===== src/rtl/keypad_emulator_pkg.sv =====
// ---------------------------------------------------------------------------
// keypad_pkg
// Shared constants for the 4x4 keypad emulator: FSM state codes, keycode
// field positions, idle row pattern and the bounce LFSR seed/taps.
// Optional feature macro used by the design: RANDOM_BOUNCE_EN.
// ---------------------------------------------------------------------------
package keypad_pkg;

    // FSM state codes (plain constants so older tools can consume them).
    typedef logic [2:0] state_t;
    localparam state_t ST_IDLE       = 3'd0;
    localparam state_t ST_BOUNCE_IN  = 3'd1;
    localparam state_t ST_HOLD       = 3'd2;
    localparam state_t ST_BOUNCE_OUT = 3'd3;
    localparam state_t ST_GAP        = 3'd4;

    // Keycode layout: [3:2] row index, [1:0] column index.
    localparam int KEY_ROW_HI = 3;
    localparam int KEY_ROW_LO = 2;
    localparam int KEY_COL_HI = 1;
    localparam int KEY_COL_LO = 0;

    // Row bus is active-low; nothing pressed means all ones.
    localparam logic [3:0] ROW_IDLE = 4'b1111;

    // x^8 + x^6 + x^5 + x^4 + 1, Fibonacci form: feedback from bits 7,5,4,3.
    localparam logic [7:0] LFSR_SEED = 8'hA5;
    localparam logic [7:0] LFSR_TAPS = 8'hB8;

    function automatic int max3(input int a, input int b, input int c);
        int m;
        m = (a > b) ? a : b;
        return (m > c) ? m : c;
    endfunction

    function automatic logic [7:0] lfsr_next(input logic [7:0] s);
        return {s[6:0], ^(s & LFSR_TAPS)};
    endfunction

endpackage


===== src/rtl/keypad_emulator_if.sv =====
// ---------------------------------------------------------------------------
// keypad_emulator_if
// Groups the press-request handshake, the scan matrix lines and the status
// outputs of the keypad emulator.
//   req_valid/req_ready/req_keycode : press request handshake
//   col  : column drive from the scanner (active-low)
//   row  : row return to the scanner (active-low, idle 4'b1111)
//   contact/busy/done : simulated switch closure and status
// master = request source + scanner side, slave = emulator.
// ---------------------------------------------------------------------------
interface keypad_emulator_if;
    logic       req_valid;
    logic       req_ready;
    logic [3:0] req_keycode;
    logic [3:0] col;
    logic [3:0] row;
    logic       contact;
    logic       busy;
    logic       done;

    modport master (
        output req_valid, req_keycode, col,
        input  req_ready, row, contact, busy, done
    );

    modport slave (
        input  req_valid, req_keycode, col,
        output req_ready, row, contact, busy, done
    );
endinterface


===== src/rtl/keypad_emulator_lfsr8.sv =====
// ---------------------------------------------------------------------------
// lfsr8
// 8-bit maximal-length LFSR (x^8+x^6+x^5+x^4+1) used to randomise bounce
// phase lengths. Only compiled when RANDOM_BOUNCE_EN is defined.
//   clock, reset : clock and asynchronous active-high reset (loads LFSR_SEED)
//   en_i         : advance one step
//   load_i       : synchronous load of seed_i (takes priority over en_i)
//   seed_i       : value for load_i
//   state_o      : current register contents
// ---------------------------------------------------------------------------
`ifdef RANDOM_BOUNCE_EN
module lfsr8
    import keypad_pkg::*;
(
    input  logic       clock,
    input  logic       reset,
    input  logic       en_i,
    input  logic       load_i,
    input  logic [7:0] seed_i,
    output logic [7:0] state_o
);

    logic [7:0] state_q;

    always_ff @(posedge clock or posedge reset) begin
        if (reset) begin
            state_q <= LFSR_SEED;
        end else if (load_i) begin
            state_q <= seed_i;
        end else if (en_i) begin
            state_q <= lfsr_next(state_q);
        end
    end

    assign state_o = state_q;

endmodule
`endif


===== src/rtl/keypad_emulator.sv =====
// ---------------------------------------------------------------------------
// keypad_emulator
// Passive 4x4 keypad end of a row/column scan interface. A press request is
// accepted over a valid/ready handshake; the latched key then goes through a
// timed contact envelope (bounce in, hold, bounce out, release gap) and the
// row lines answer the scanner's column drive while the contact is closed.
//
// Ports:
//   clock : system clock
//   reset : asynchronous active-high reset
//   bus   : keypad_emulator_if.slave (req_valid/req_ready/req_keycode,
//           col in, row out, contact/busy/done status)
//
// Parameters: HOLD_CYCLES, BOUNCE_TOGGLES (even, 0 = no bounce),
//             BOUNCE_PERIOD, GAP_CYCLES.
// Macro RANDOM_BOUNCE_EN: bounce phase lengths become
//   1 + (lfsr[3:0] mod BOUNCE_PERIOD), LFSR stepped at every phase start.
// ---------------------------------------------------------------------------
module keypad_emulator
    import keypad_pkg::*;
#(
    parameter int HOLD_CYCLES    = 1000,
    parameter int BOUNCE_TOGGLES = 4,
    parameter int BOUNCE_PERIOD  = 16,
    parameter int GAP_CYCLES     = 200
)
(
    input  logic               clock,
    input  logic               reset,
    keypad_emulator_if.slave   bus
);

    localparam int MAX_CNT = max3(HOLD_CYCLES, GAP_CYCLES, BOUNCE_PERIOD);
    localparam int CNT_W   = $clog2(MAX_CNT + 1);
    localparam int PH_W    = (BOUNCE_TOGGLES > 1) ? $clog2(BOUNCE_TOGGLES) : 1;

    localparam logic [CNT_W-1:0] HOLD_LAST = CNT_W'(HOLD_CYCLES - 1);
    localparam logic [CNT_W-1:0] GAP_LAST  = CNT_W'(GAP_CYCLES - 1);
    localparam logic [PH_W-1:0]  PH_LAST   = PH_W'(BOUNCE_TOGGLES - 1);

    state_t            state_q, state_d;
    logic [CNT_W-1:0]  cyc_q, cyc_d;
    logic [PH_W-1:0]   phase_q, phase_d;
    logic [3:0]        key_q, key_d;
    logic              done_q, done_d;
    logic              phase_start;   // a bounce phase begins next cycle
    logic [CNT_W-1:0]  cur_len;       // length of the bounce phase in progress
    logic              contact_w;
    logic [3:0]        row_w;

    // -----------------------------------------------------------------------
    // Bounce phase length source
    // -----------------------------------------------------------------------
`ifdef RANDOM_BOUNCE_EN
    logic [7:0]       lfsr_w;
    logic [CNT_W-1:0] phase_len_q, phase_len_d;
    logic [3:0]       unused_lfsr_hi;

    lfsr8 u_lfsr (
        .clock   (clock),
        .reset   (reset),
        .en_i    (phase_start),
        .load_i  (1'b0),
        .seed_i  (LFSR_SEED),
        .state_o (lfsr_w)
    );

    // Length is taken from the LFSR value present when the phase starts; the
    // LFSR steps on that same edge so the next phase sees a fresh value.
    assign phase_len_d = phase_start
                       ? CNT_W'(1 + (int'(lfsr_w[3:0]) % BOUNCE_PERIOD))
                       : phase_len_q;

    always_ff @(posedge clock or posedge reset) begin
        if (reset) begin
            phase_len_q <= '0;
        end else begin
            phase_len_q <= phase_len_d;
        end
    end

    assign cur_len        = phase_len_q;
    assign unused_lfsr_hi = lfsr_w[7:4];
`else
    logic unused_phase_start;

    assign cur_len            = CNT_W'(BOUNCE_PERIOD);
    assign unused_phase_start = phase_start;
`endif

    // -----------------------------------------------------------------------
    // Next-state logic
    // -----------------------------------------------------------------------
    always_comb begin
        // NOTE: every output of this block gets a default first, so no path
        // leaves a variable unassigned and no latch is inferred.
        state_d     = state_q;
        cyc_d       = cyc_q;
        phase_d     = phase_q;
        key_d       = key_q;
        done_d      = 1'b0;
        phase_start = 1'b0;

        case (state_q)
            ST_IDLE: begin
                if (bus.req_valid) begin
                    key_d   = bus.req_keycode;
                    cyc_d   = '0;
                    phase_d = '0;
                    if (BOUNCE_TOGGLES == 0) begin
                        state_d = ST_HOLD;
                    end else begin
                        state_d     = ST_BOUNCE_IN;
                        phase_start = 1'b1;
                    end
                end
            end

            ST_BOUNCE_IN, ST_BOUNCE_OUT: begin
                if (cyc_q == cur_len - CNT_W'(1)) begin
                    cyc_d = '0;
                    if (phase_q == PH_LAST) begin
                        phase_d = '0;
                        state_d = (state_q == ST_BOUNCE_IN) ? ST_HOLD : ST_GAP;
                    end else begin
                        phase_d     = phase_q + PH_W'(1);
                        phase_start = 1'b1;
                    end
                end else begin
                    cyc_d = cyc_q + CNT_W'(1);
                end
            end

            ST_HOLD: begin
                if (cyc_q == HOLD_LAST) begin
                    cyc_d   = '0;
                    phase_d = '0;
                    if (BOUNCE_TOGGLES == 0) begin
                        state_d = ST_GAP;
                    end else begin
                        state_d     = ST_BOUNCE_OUT;
                        phase_start = 1'b1;
                    end
                end else begin
                    cyc_d = cyc_q + CNT_W'(1);
                end
            end

            ST_GAP: begin
                if (cyc_q == GAP_LAST) begin
                    cyc_d   = '0;
                    state_d = ST_IDLE;
                    done_d  = 1'b1;
                end else begin
                    cyc_d = cyc_q + CNT_W'(1);
                end
            end

            default: begin
                state_d = ST_IDLE;
                cyc_d   = '0;
                phase_d = '0;
            end
        endcase
    end

    // -----------------------------------------------------------------------
    // State registers
    // -----------------------------------------------------------------------
    always_ff @(posedge clock or posedge reset) begin
        if (reset) begin
            state_q <= ST_IDLE;
            cyc_q   <= '0;
            phase_q <= '0;
            key_q   <= '0;
            done_q  <= 1'b0;
        end else begin
            // NOTE: non-blocking assignments so every register samples the
            // pre-edge values, independent of statement order.
            state_q <= state_d;
            cyc_q   <= cyc_d;
            phase_q <= phase_d;
            key_q   <= key_d;
            done_q  <= done_d;
        end
    end

    // -----------------------------------------------------------------------
    // Contact envelope and row response
    // -----------------------------------------------------------------------
    // Derived from state alone so that reset opens the contact (and releases
    // the row lines) without waiting for a clock edge.
    always_comb begin
        contact_w = 1'b0;
        case (state_q)
            ST_BOUNCE_IN:  contact_w = ~phase_q[0];  // closed on even phases
            ST_HOLD:       contact_w = 1'b1;
            ST_BOUNCE_OUT: contact_w = phase_q[0];   // open on even phases
            default:       contact_w = 1'b0;
        endcase
    end

    // A closed switch shorts its row to its column: the row goes low only
    // while the scanner is driving that key's column low.
    always_comb begin
        row_w = ROW_IDLE;
        if (contact_w && !bus.col[key_q[KEY_COL_HI:KEY_COL_LO]]) begin
            row_w[key_q[KEY_ROW_HI:KEY_ROW_LO]] = 1'b0;
        end
    end

    assign bus.row       = row_w;
    assign bus.contact   = contact_w;
    assign bus.req_ready = (state_q == ST_IDLE);
    assign bus.busy      = (state_q != ST_IDLE);
    assign bus.done      = done_q;

endmodule


===== src/flat_wrapper.sv =====
// flat-port wrapper written by rule: the top's interface ports become plain ports
module keypad_emulator_flat import keypad_pkg::*;
#(
    parameter int HOLD_CYCLES    = 1000,
    parameter int BOUNCE_TOGGLES = 4,
    parameter int BOUNCE_PERIOD  = 16,
    parameter int GAP_CYCLES     = 200
)
  (clock, reset, bus_req_valid, bus_req_keycode, bus_col, bus_req_ready, bus_row, bus_contact, bus_busy, bus_done);
  keypad_emulator_if bus_i ();
  input  logic clock;
  input  logic reset;
  input wire logic [$bits(bus_i.req_valid)-1:0] bus_req_valid;
  input wire logic [$bits(bus_i.req_keycode)-1:0] bus_req_keycode;
  input wire logic [$bits(bus_i.col)-1:0] bus_col;
  output wire logic [$bits(bus_i.req_ready)-1:0] bus_req_ready;
  output wire logic [$bits(bus_i.row)-1:0] bus_row;
  output wire logic [$bits(bus_i.contact)-1:0] bus_contact;
  output wire logic [$bits(bus_i.busy)-1:0] bus_busy;
  output wire logic [$bits(bus_i.done)-1:0] bus_done;
  assign bus_i.req_valid = bus_req_valid;
  assign bus_i.req_keycode = bus_req_keycode;
  assign bus_i.col = bus_col;
  assign bus_req_ready = bus_i.req_ready;
  assign bus_row = bus_i.row;
  assign bus_contact = bus_i.contact;
  assign bus_busy = bus_i.busy;
  assign bus_done = bus_i.done;
  keypad_emulator #(.HOLD_CYCLES(HOLD_CYCLES), .BOUNCE_TOGGLES(BOUNCE_TOGGLES), .BOUNCE_PERIOD(BOUNCE_PERIOD), .GAP_CYCLES(GAP_CYCLES)) u_core (.clock(clock), .reset(reset), .bus(bus_i));
endmodule

===== config.mk =====
export PLATFORM = ihp-sg13g2
export DESIGN_NAME = keypad_emulator_flat
export DESIGN_NICKNAME = d
export VERILOG_FILES = /design/src/rtl/keypad_emulator_pkg.sv /design/src/rtl/keypad_emulator_if.sv /design/src/rtl/keypad_emulator_lfsr8.sv /design/src/rtl/keypad_emulator.sv /design/src/flat_wrapper.sv
export SDC_FILE = /design/constraint.sdc
export NUM_CORES = 1
export LEC_CHECK = 0
export ABC_AREA = 1
export BUFFER_PORTS_ARGS = -buffer_cell sg13g2_buf_2
export CAP_MARGIN = 20
export CORE_MARGIN = 24
export CORE_UTILIZATION = 50
export DETAILED_ROUTE_END_ITERATION = 8
export PLACE_DENSITY = 0.76
export REMOVE_ABC_BUFFERS = 1
export SYNTH_ARGS = -nofsm -noshare
export SYNTH_HDL_FRONTEND = slang
export SYNTH_HIERARCHICAL = 1
export SYNTH_SLANG_ARGS = --single-unit

===== constraint.sdc =====
create_clock -name clock -period 1.18 [get_ports clock]
set_clock_uncertainty 0.2 [all_clocks]
set_input_delay 0 -clock clock [delete_from_list [all_inputs] [get_ports clock]]
set_output_delay 0 -clock clock [all_outputs]
set_load 0.1 [all_outputs]

# Word-level counts from Yosys, hierarchy flattened
# Index checks and enable logic that the tools add are counted.
[op_classes]
add_sub_neg = 2
magnitude_cmp = 3
n_eq_ne = 13
n_mux = 25
bitwise_logic = 3
reduce_logical = 9
[op_table]
columns = ["cell", "count"]
rows = [
  ["$mux 10", 4],
  ["$pmux 10 s4", 1],
  ["$mux 3", 6],
  ["$pmux 3 s4", 1],
  ["$add 10x1->10 const B", 1],
  ["$eq 10x10->1 const B", 1],
  ["$eq 10x4->1 const B", 1],
  ["$eq 10x8->1 const B", 1],
  ["$mux 2", 4],
  ["$ne 2x1->1 const B", 4],
  ["$pmux 2 s4", 1],
  ["$eq 3x2->1 const B", 2],
  ["$lt 2x3->1 const B", 2],
  ["$reduce_and 5->1", 1],
  ["$mux 1", 4],
  ["$mux 4", 1],
  ["$not 4->4", 1],
  ["$reduce_and 4->1", 1],
  ["$eq 3x1->1 const B", 1],
  ["$eq 3x3->1 const B", 1],
  ["$logic_not 3->1", 1],
  ["$pmux 1 s3", 1],
  ["$reduce_bool 3->1", 1],
  ["$add 2x1->2 const B", 1],
  ["other kinds (10)", 12],
]
[word_totals]
regBits = 20

# Longest topological paths before layout
# Gate-level depths: netlist (run 1).
[logic_depth]
depth_word = 6
mapped_depth = 9
mapped_depth_nobuf = 9

# Worst setup path after synthesis (run 1)
# Ideal clock, no wire load.
[synth_path]
path_type = "register to register"
startpoint = "register u_core.state_q[0]"
endpoint = "register u_core.key_q[0]"
setup_time_ns = 0.118
t_arrival_ns = 1.828
required_time_ns = 0.862
setup_slack_ns = -0.966
stages_incl_launch_ff = 6
path_buffers = 0
synth_period_minus_slack_ns = 2.146
path_cell_list = "dfrbpq_1 nor2_2 nand2_1 inv_1 nand2_1 mux2_1"
[synth_via]
elab_chain_cells = 2
[synth_lines]
columns = ["element", "line", "source"]
rows = [
  ["from (decl)", "keypad_emulator.sv:41", "state_t state_q, state_d;"],
  ["from (signal assigned)", "keypad_emulator.sv:180", "state_q <= state_d;"],
  ["$logic_not 3->1", "--", ""],
  ["named net bus_req_ready", "flat_wrapper.sv:16", "output wire logic [$bits(bus_i.req_ready)-1:0] bus_req_ready;"],
  ["$reduce_and 2->1 (no source line)", "--", ""],
  ["to (signal assigned)", "keypad_emulator.sv:183", "key_q <= key_d;"],
  ["to (decl)", "keypad_emulator.sv:44", "logic [3:0] key_q, key_d;"],
]
# The timed path passes the listed nets, and every way through them passes these cells.
# A chain may end at the register's enable or synchronous reset.

# Worst setup path in the final report (run 1)
[layout_path]
startpoint = "register u_core.cyc_q[9]"
endpoint = "register u_core.state_q[2]"
[layout_via]
elab_chain_cells = 3
[layout_lines]
columns = ["element", "line", "source"]
rows = [
  ["from (decl)", "keypad_emulator.sv:42", "logic [CNT_W-1:0] cyc_q, cyc_d;"],
  ["from (signal assigned)", "keypad_emulator.sv:181", "cyc_q <= cyc_d;"],
  ["$eq 10x10->1 (tied with other cells)", "keypad_emulator.sv:135", "if (cyc_q == HOLD_LAST) begin"],
  ["$ne 2x1->1 (no source line)", "--", ""],
  ["$reduce_and 5->1 (no source line) (*)", "--", ""],
]
# Mark *: on every way between the ends. The rest lies on a longest branch, timed or not.

==> results.toml, run 1 <==
[detailed_routing]
dr_wl_metal3_mm = 1.97
wl_per_cell_um = 25.4
wl_metal2_mm = 2.83
drcViolationCount = 0
wl_metal4_um = 887
highest_layer = "Metal4"
drt_iter0_markers = 152
viasPerCell = 6.27
drt_wl_total_mm = 5.68
ant_nets = 0
drt_first_pass_iters = 4
via_count = 1404

[clocking]
root_buffer = "buf_2"
clkLatencyLatePin_ns = 0.20
numCtsBuffers = 5
cts.sinks = 20
htreeDepth = 2
clockBufferDepth = 2
clk_pin_slew_worst_paths_ns = 0.06
cts_tree = "built"

[synthesis]
ys_top_cells_by_count = "25 x nor2_1, 23 x inv_1, 23 x nand2_1"
syn_inst = 148
synth.avg_cell_area_sq_um = 13.7
synth_area_leaders = "dfrbpq_1 48%, nor2_1 8.9%, nand2_1 8.2%, a21oi_1 7.2%, inv_1 6.2%"
ys_seq_area_frac = 0.483
ys_seq_elements = 20
yosysMostFrequentCell = "nor2_1"
synth_area_sq_um = 2030
synth_top_area_share = 0.483
synth_largest_area_cell = "dfrbpq_1"
synth.distinct_cells = 19
synthFlopType = "dfrbpq_1"
yosysWarnings = 4

[timing]
rsz0062_at_grt = "yes"
fin_crit_ns = 1.37
fin_ws_ns = -0.194
relSlewSlack = 0.915
final_max_slew_viol_count = 0
setup_viol = 22
fin_crit_sh = 1.16
drv_fanout = 0
final-hold-violation-count = 0
worstMarginPinSlew_ns = 0.214
fmax_ghz = 0.728
whs_ns = 0.136

[cells_and_area]
multiInputGateArea_sq_um = 1090
layoutNonFillerInstCount = 224
drive_gt1_frac = 0.379
antenna_cells = 0
fillers = 134
utilization = 0.813
design_area_sq_um = 3120
fin_nets = 237
seq_area_sq_um = 989
area_growth_pct = 53.6

[place]
dp_cells = 194
place_congestion = 0.478
io_buffers = 18
dp_hpwl_mm = 3.17
placed_area_sq_um = 2550

[worst_setup_path]
worstSetupStartpoint = "u_core/cyc_q[9]"
cp_slowest_cell = "dfrbpq_1"
path_common_cell = "nand3_1"
ff2ff_path_depth = 7
cp.arrival_ns = 1.25
r2r_slack_ns = -0.19
cpPeakStageDelay_ns = 0.20
path_cells = "nor2_1, nand2_1, nor2b_1, nand3_1, a21oi_2, nand3_1, nand2b_1"
crit_required_ns = 1.06
path_delay_family = "simple AND/OR/NAND/NOR gates"
cp_num_cells = 7
path_max_fanout = 4
worstReg2RegStart = "u_core/cyc_q[9]"
cp.buffers_inverters = 0
crit_type = "register to register"
start_kind = "register"
endpoint_kind = "register"

[global_route]
track_usage = 0.0536
grt_max_degree = 9
grt_pass1_vias = 1232
globalRouteOverflowTotal = 0
antenna_found_initial = 0
grt_pass1_wl_mm = 7.34

[floorplanning]
core_sq_um = 3830
num_rows = 16
ios = 19
start_util = 0.529
die_h_um = 112
die_area_sq_um = 12500
tap_cells = 0
die_width_um = 112

[run_status]
violations = "setup timing"
outcome = "complete, but fails checks"

[power_and_ir_drop]
power_density_nw_per_um2 = 1190
power_mw = 3.71
ir_drop_mv = 17.9
p_leak_nw = 76.1

[hold_path]
hp-class = "primary input to register"
whs_path_depth = 4
hp-start = "bus_req_keycode[3]"

[run]
maxCapViolCount = 0
==> worst register-to-register path, stage delays in order, from the launching register on <==
cell	delay, ns
dfrbpq_1	0.20
nor2_1	0.10
nand2_1	0.12
nor2b_1	0.09
nand3_1	0.19
a21oi_2	0.16
nand3_1	0.12
nand2b_1	0.06
==> path summary, 6_finish.rpt <==
| path | end |
|---|---|
| max | u_core/state_q[2] |
| min | u_core/key_q[3] |
| max reg2reg | u_core/state_q[2] |
| min reg2reg | u_core/cyc_q[2] |
| max in group asynchronous | u_core/cyc_q[5] |
| min in group asynchronous | u_core/key_q[0] |
==> area by class of cell <==
| class | count | area share |
|---|---|---|
| Clock buffer | 5 | 0.0146 |
| Inverter | 23 | 0.0460 |
| Multi-Input combinational cell | 105 | 0.348 |
| Sequential cell | 20 | 0.317 |
| Timing Repair Buffer | 71 | 0.274 |
==> stage by stage <==
step           TNS [ns]  setup slack [ns]
3_3_place_gp    -0.0924           -0.0256
4_1_cts          -0.924            -0.118
6_report          -2.32            -0.194
3_5_place_dp     -0.458           -0.0734
2_1_floorplan     -6.79            -0.966
5_1_grt           -4.29            -0.317
==> where the power goes <==
part	switching, mW	total [mW]	internal [mW]
clock network	0.143	0.227	0.0843
registers	0.122	1.33	1.21
logic	1.28	2.15	0.866
total	1.55	3.71	2.16
==> timing repair <==
action / in CTS / in global routing
endpoints found under the setup margin: 18 / 23
endpoints found under the hold margin: 11 / 0
hold buffers: 6 / 0
pin swaps: 3 / 16
setup buffers: 16 / 8
resized for setup: 26 / 37
==> kinds of logic after synthesis <==
kind of cell,share of synthesized area
flops,0.483
simple gates,0.332
mux,0.0179
buf+inv,0.0617
xor+xnor,0.0143
compound gates,0.0912
==> flip-flops by register name, summed over array words and instances (netlist names) <==
signal	flops
u_core/key_q	4
u_core/phase_q	2
u_core/bus.done	1
u_core/cyc_q	10
u_core/state_q	3
==> per-layer routing <==
| metal | vias to the layer above | GRT usage |
|---|---|---|
| Metal3 | 133 | 0.0719 |
| Metal1 | 644 | - |
| Metal2 | 627 | 0.149 |
| Metal5 | - | 0 |
| Metal4 | 0 | 0.00384 |
==> cells in the final DEF, fill, tap and decap left out, types with 3 or more instances in the layout <==
master,n
inv_1,17
nor3_2,6
dlygate4sd3_1,6
nor3_1,6
nand2_1,8
o21ai_1,3
buf_16,5
nor2_1,11
nand2_2,17
a21oi_1,11
buf_1,39
dfrbpq_2,5
a21oi_2,5
buf_2,21
inv_2,4
nor2b_1,3
dfrbpq_1,15
nand3_1,9
nand2b_1,3
nor2_2,15
buf_8,3
No activity file was read; power rests on OpenSTA's default activity.
==> run 2: changes to the inputs <==
--- a/config.mk
+++ b/config.mk
@@ -13,6 +13,7 @@
 export DETAILED_ROUTE_END_ITERATION = 8
 export PLACE_DENSITY = 0.76
 export REMOVE_ABC_BUFFERS = 1
+export SKIP_LAST_GASP = 1
 export SYNTH_ARGS = -nofsm -noshare
 export SYNTH_HDL_FRONTEND = slang
 export SYNTH_HIERARCHICAL = 1
==> run 2 against run 1 <==
Against the previous run: the flow still finishes with violations (setup timing); critical path depth up 1; flip-flop and latch count unchanged; register-to-register slack better by 0.02 ns; sequential power about the same; largest power group unchanged; highest routed layer unchanged.
==> results.toml, run 2 (synthesis gave the netlist of run 1 again) <==
[run_status]
outcome = "complete, but fails checks"
violations = "setup timing"

[power_and_ir_drop]
power_density_nw_per_um2 = 1180
power_mw = 3.67
ir_drop_mv = 12.4
p_leak_nw = 76.9

[hold_path]
whs_path_depth = 2
hp-class = "register to register"

[worst_setup_path]
ff2ff_path_depth = 8
path_max_fanout = 4
start_kind = "register"
cp.arrival_ns = 1.16
cp_slowest_cell = "dfrbpq_2"
cpPeakStageDelay_ns = 0.20
path_common_cell = "nand2_2"
endpoint_kind = "output pin"
crit_type = "register to output pin"
path_cells = "buf_1, nor2_2, nand2_2, nand3_1, nand2_2, nor2_2, nand2_2, buf_16"
crit_required_ns = 0.98

[cells_and_area]
area_growth_pct = 52.9
largest_register = "u_core/cyc_q"
design_area_sq_um = 3100
fin_nets = 237
reg.largest.list = "u_core/cyc_q (10), u_core/key_q (4), u_core/state_q (3)"
final_cell_mix = "40 x buf_1, 21 x buf_2, 17 x nand2_2, 17 x inv_1, 16 x dfrbpq_1"
layout_commonest_cell = "buf_1"
antenna_cells = 0
largest_reg_flops = 10
drive_gt1_frac = 0.366

[detailed_routing]
via_count = 1357
wl_metal2_mm = 2.98
drt_first_pass_iters = 4
drcViolationCount = 0
viasPerCell = 6.06
wl_metal4_um = 627
drt_iter0_markers = 121
wl_per_cell_um = 24.0
drt_wl_total_mm = 5.38
dr_wl_metal3_mm = 1.77
ant_nets = 0

[clocking]
cts.sinks = 20
clkLatencyLatePin_ns = 0.20
htreeDepth = 2
root_buffer = "buf_2"
cts_tree = "built"
clockBufferDepth = 2
numCtsBuffers = 5
clk_pin_slew_worst_paths_ns = 0.06

[place]
place_congestion = 0.478
io_buffers = 18
dp_hpwl_mm = 3.17
placed_area_sq_um = 2550

[global_route]
grt_max_degree = 9
grt_pass1_wl_mm = 7.34
globalRouteOverflowTotal = 0
antenna_found_initial = 0
track_usage = 0.0536
grt_pass1_vias = 1232

[run]
maxCapViolCount = 0

[floorplanning]
num_rows = 16
die_width_um = 112
core_sq_um = 3830
ios = 19
tap_cells = 0
die_h_um = 112
start_util = 0.529
die_area_sq_um = 12500

[timing]
fin_ws_ns = -0.176
fin_crit_sh = 1.15
worstMarginPinSlew_ns = 0.215
fin_crit_ns = 1.36
final-hold-violation-count = 0
final_max_slew_viol_count = 0
fmax_ghz = 0.737
relSlewSlack = 0.914
setup_viol = 23
drv_fanout = 0
rsz0062_at_grt = "yes"
run 2: cell types whose count changed in the layout (fill, tap and decap cells not counted):
cell / previous run / this run
a21oi_1: 11 / 12
a21oi_2: 5 / 4
buf_1: 39 / 40
buf_4: 2 / 1
dfrbpq_1: 15 / 16
dfrbpq_2: 5 / 4
run 2: repair_timing:
item | in CTS | in global routing
endpoints found under the setup margin | 18 | 23
pin swaps | 3 | 16
endpoints found under the hold margin | 11 | 0
gates resized for setup | 26 | 33
cloned | 0 | 0
setup buffers | 16 | 8
hold buffers | 6 | 0
run 2: final timing paths:
check | slack [ns] | end | from
setup / recovery | -0.18 | bus_row[1] | u_core/state_q[0]
hold / removal | 0.14 | u_core/phase_q[1] | u_core/phase_q[1]
setup reg to reg | -0.17 | u_core/state_q[2] | u_core/state_q[0]
hold reg to reg | 0.14 | u_core/phase_q[1] | u_core/phase_q[1]
max in group asynchronous | 0.20 | u_core/cyc_q[5] | reset
min in group asynchronous | 0.34 | u_core/key_q[0] | reset
run 2: layout make-up:
| type | count | area [sq um] |
|---|---|---|
| repair buffers | 71 | 846 |
| flip-flops and latches | 20 | 987 |
| multi-input cells | 105 | 1080 |
| fillers | 137 | 731 |
| inverters | 23 | 143 |
| clock buffers | 5 | 45.4 |
run 2: metrics by stage:
stage,cells,TNS [ns],worst slack (ns),hold WS (ns),utilization
3_5_place_dp,194,-0.458,-0.0734,-0.0190,0.665
5_1_grt,224,-3.97,-0.302,0.140,0.809
4_1_cts,221,-0.924,-0.118,0.119,0.759
2_1_floorplan,148,-6.79,-0.966,-0.0859,-
3_3_place_gp,194,-0.0924,-0.0256,-0.0232,0.665
6_report,224,-2.12,-0.176,0.136,0.809
run 2: worst max-delay path: cells and delay by family, from the launching register on:
family	cells	cell delay [ns]
DFF	1	0.20
and+or+nand+nor	6	0.57
buffers and inverters	2	0.19
run 2: power by group:
group          total (mW)  switching [mW]  internal [mW]
Combinational        2.11            1.26          0.851
Sequential           1.33           0.129           1.20
Clock               0.224           0.140         0.0842
run 2: per-layer routing:
metal   up-vias  track usage  share of wire
Metal1      643            -              -
Metal2      613        0.149           0.55
Metal3      101       0.0719           0.33
Metal4        0      0.00384           0.12
Metal5        -            0              0
==> run 3: changes to the inputs <==
--- a/config.mk
+++ b/config.mk
@@ -11,7 +11,7 @@
 export CORE_MARGIN = 24
 export CORE_UTILIZATION = 50
 export DETAILED_ROUTE_END_ITERATION = 8
-export PLACE_DENSITY = 0.76
+export PLACE_DENSITY = 0.81
 export REMOVE_ABC_BUFFERS = 1
 export SKIP_LAST_GASP = 1
 export SYNTH_ARGS = -nofsm -noshare
==> run 3 against run 2 <==
Against the previous run: the flow still finishes with violations (setup timing); final cell count up 7.6%; via count up 14%; setup slack worse by 0.050 ns; combinational power up 10%; critical endpoint is now u_core/state_q[1]; flip-flop and latch count unchanged; sequential share of layout area down 2.1 points; largest power group unchanged; design area up 8.2%; register-to-register slack worse by 0.06 ns.
==> results.toml, run 3 (synthesis gave the netlist of run 1 again) <==
[run_status]
outcome = "complete, but fails checks"
violations = "setup timing"

[detailed_routing]
drt_iter0_markers = 206
wl_per_cell_um = 29.3
drcViolationCount = 0
viasPerCell = 6.44
drt_wl_total_mm = 7.05
ant_nets = 0
drt_first_pass_iters = 4
via_count = 1552

[timing]
final_max_slew_viol_count = 0
fin_crit_ns = 1.41
fin_crit_sh = 1.19
drv_fanout = 0
rsz0062_at_grt = "yes"
fin_ws_ns = -0.226
whs_ns = 0.134
setup_viol = 27
final-hold-violation-count = 0
setup_tns_ns = -4.22
worstMarginPinSlew_ns = 0.231
relSlewSlack = 0.908
fmax_ghz = 0.711

[cells_and_area]
utilization = 0.875
drive_gt1_frac = 0.473
antenna_cells = 0
area_growth_pct = 65.4
largest_register = "u_core/cyc_q"
layoutNonFillerInstCount = 241
multiInputGateArea_sq_um = 1160
final_cell_mix = "49 x buf_1, 27 x buf_2, 20 x nand2_2, 19 x nor2_2, 14 x inv_1"
fin_nets = 254
layout_commonest_cell = "buf_1"
seq_area_sq_um = 996
fillers = 115
reg.largest.list = "u_core/cyc_q (10), u_core/key_q (4), u_core/state_q (3)"
largest_reg_flops = 10

[worst_setup_path]
start_kind = "register"
path_delay_family = "simple AND/OR/NAND/NOR gates"
ff2ff_path_depth = 9
cp_slowest_cell = "dfrbpq_2"
worstReg2RegStart = "u_core/state_q[2]"
r2r-end = "u_core/state_q[1]"
crit_required_ns = 1.08
cp.buffers_inverters = 3
r2r_slack_ns = -0.23
path_cells = "nor2_2, buf_2, nand3_1, buf_4, nand3_1, a21oi_2, buf_1, nand3_1, nand2_1"
endpoint_kind = "register"
cp.arrival_ns = 1.30
crit_type = "register to register"
path_common_cell = "nand3_1"
path_max_fanout = 5
cpPeakStageDelay_ns = 0.23

[place]
dp_hpwl_mm = 3.24
place_congestion = 0.469
dp_cells = 193
pre_cts_ws_ns = -0.154
io_buffers = 18

[global_route]
antenna_found_initial = 0
track_usage = 0.0739
grt_max_degree = 9
grt_pass1_wl_mm = 9.94
globalRouteOverflowTotal = 0
grt_pass1_vias = 1446

[floorplanning]
start_util = 0.529
tap_cells = 0
num_rows = 16
core_sq_um = 3830
die_h_um = 112
ios = 19
die_area_sq_um = 12500
die_width_um = 112

[clocking]
htreeDepth = 2
clkLatencyLatePin_ns = 0.21
numCtsBuffers = 5
cts.sinks = 20
clk_pin_slew_worst_paths_ns = 0.08
root_buffer = "buf_2"
cts_tree = "built"
clockBufferDepth = 2

[power_and_ir_drop]
ir_drop_mv = 14.6
p_leak_nw = 64.6
power_density_nw_per_um2 = 1170

[hold_path]
whs_path_depth = 4
hp-start = "bus_req_keycode[3]"
hp-class = "primary input to register"
hold_end = "u_core/key_q[3]"

[run]
maxCapViolCount = 0
==> run 3: timing repair <==
action | in CTS | in global routing
hold endpoints to repair | 8 | 0
resized for setup | 60 | 36
setup buffers | 33 | 17
pin swaps | 21 | 16
hold buffers | 6 | 0
endpoints found under the setup margin | 21 | 27
==> run 3: layer usage <==
metal / GRT usage / vias up / wire length, um
Metal1: - / 677 / -
Metal3: 0.0911 / 172 / 2460
Metal5: 0 / - / 13
Metal4: 0.0188 / 2 / 1220
Metal2: 0.202 / 701 / 3360
==> run 3: area by class of cell <==
class,instances,share of cell area
flip-flops and latches,20,0.297
clock buffers,5,0.0135
multi-input cells,105,0.347
repair buffers,88,0.295
inverters,23,0.0476
==> run 3: worst max-delay path by stage <==
stage,slack (ns),start,endpoint,cells past startpoint
after floorplan,-0.97,u_core/state_q[0],u_core/key_q[0],5
after global placement,-0.1,u_core/cyc_q[0],u_core/state_q[1],7
after detailed placement,-0.15,u_core/state_q[1],u_core/state_q[0],7
after CTS,-0.12,u_core/state_q[0],bus_row[2],10
after global routing,-0.31,u_core/state_q[0],bus_row[0],10
final,-0.23,u_core/state_q[2],u_core/state_q[1],9
==> run 3: through the flow <==
stage	total power, mW	area, sq um
floorplan	2.25	2030
global placement	2.69	2530
detailed placement	2.75	2530
CTS	3.40	3140
global route	4.09	3350
finish	3.92	3350
==> run 3: report_power, final <==
group / switching (mW) / internal [mW]
logic: 1.43 / 0.896
registers: 0.145 / 1.21
clock network: 0.152 / 0.0846
total: 1.73 / 2.19
==> run 3: worst min-delay path: cells and delay by family <==
kind                   cells  cell delay (ns)
AO/OA/AOI/OAI              1             0.04
buffers and inverters      2             0.41
AND/OR/NAND/NOR            1             0.04
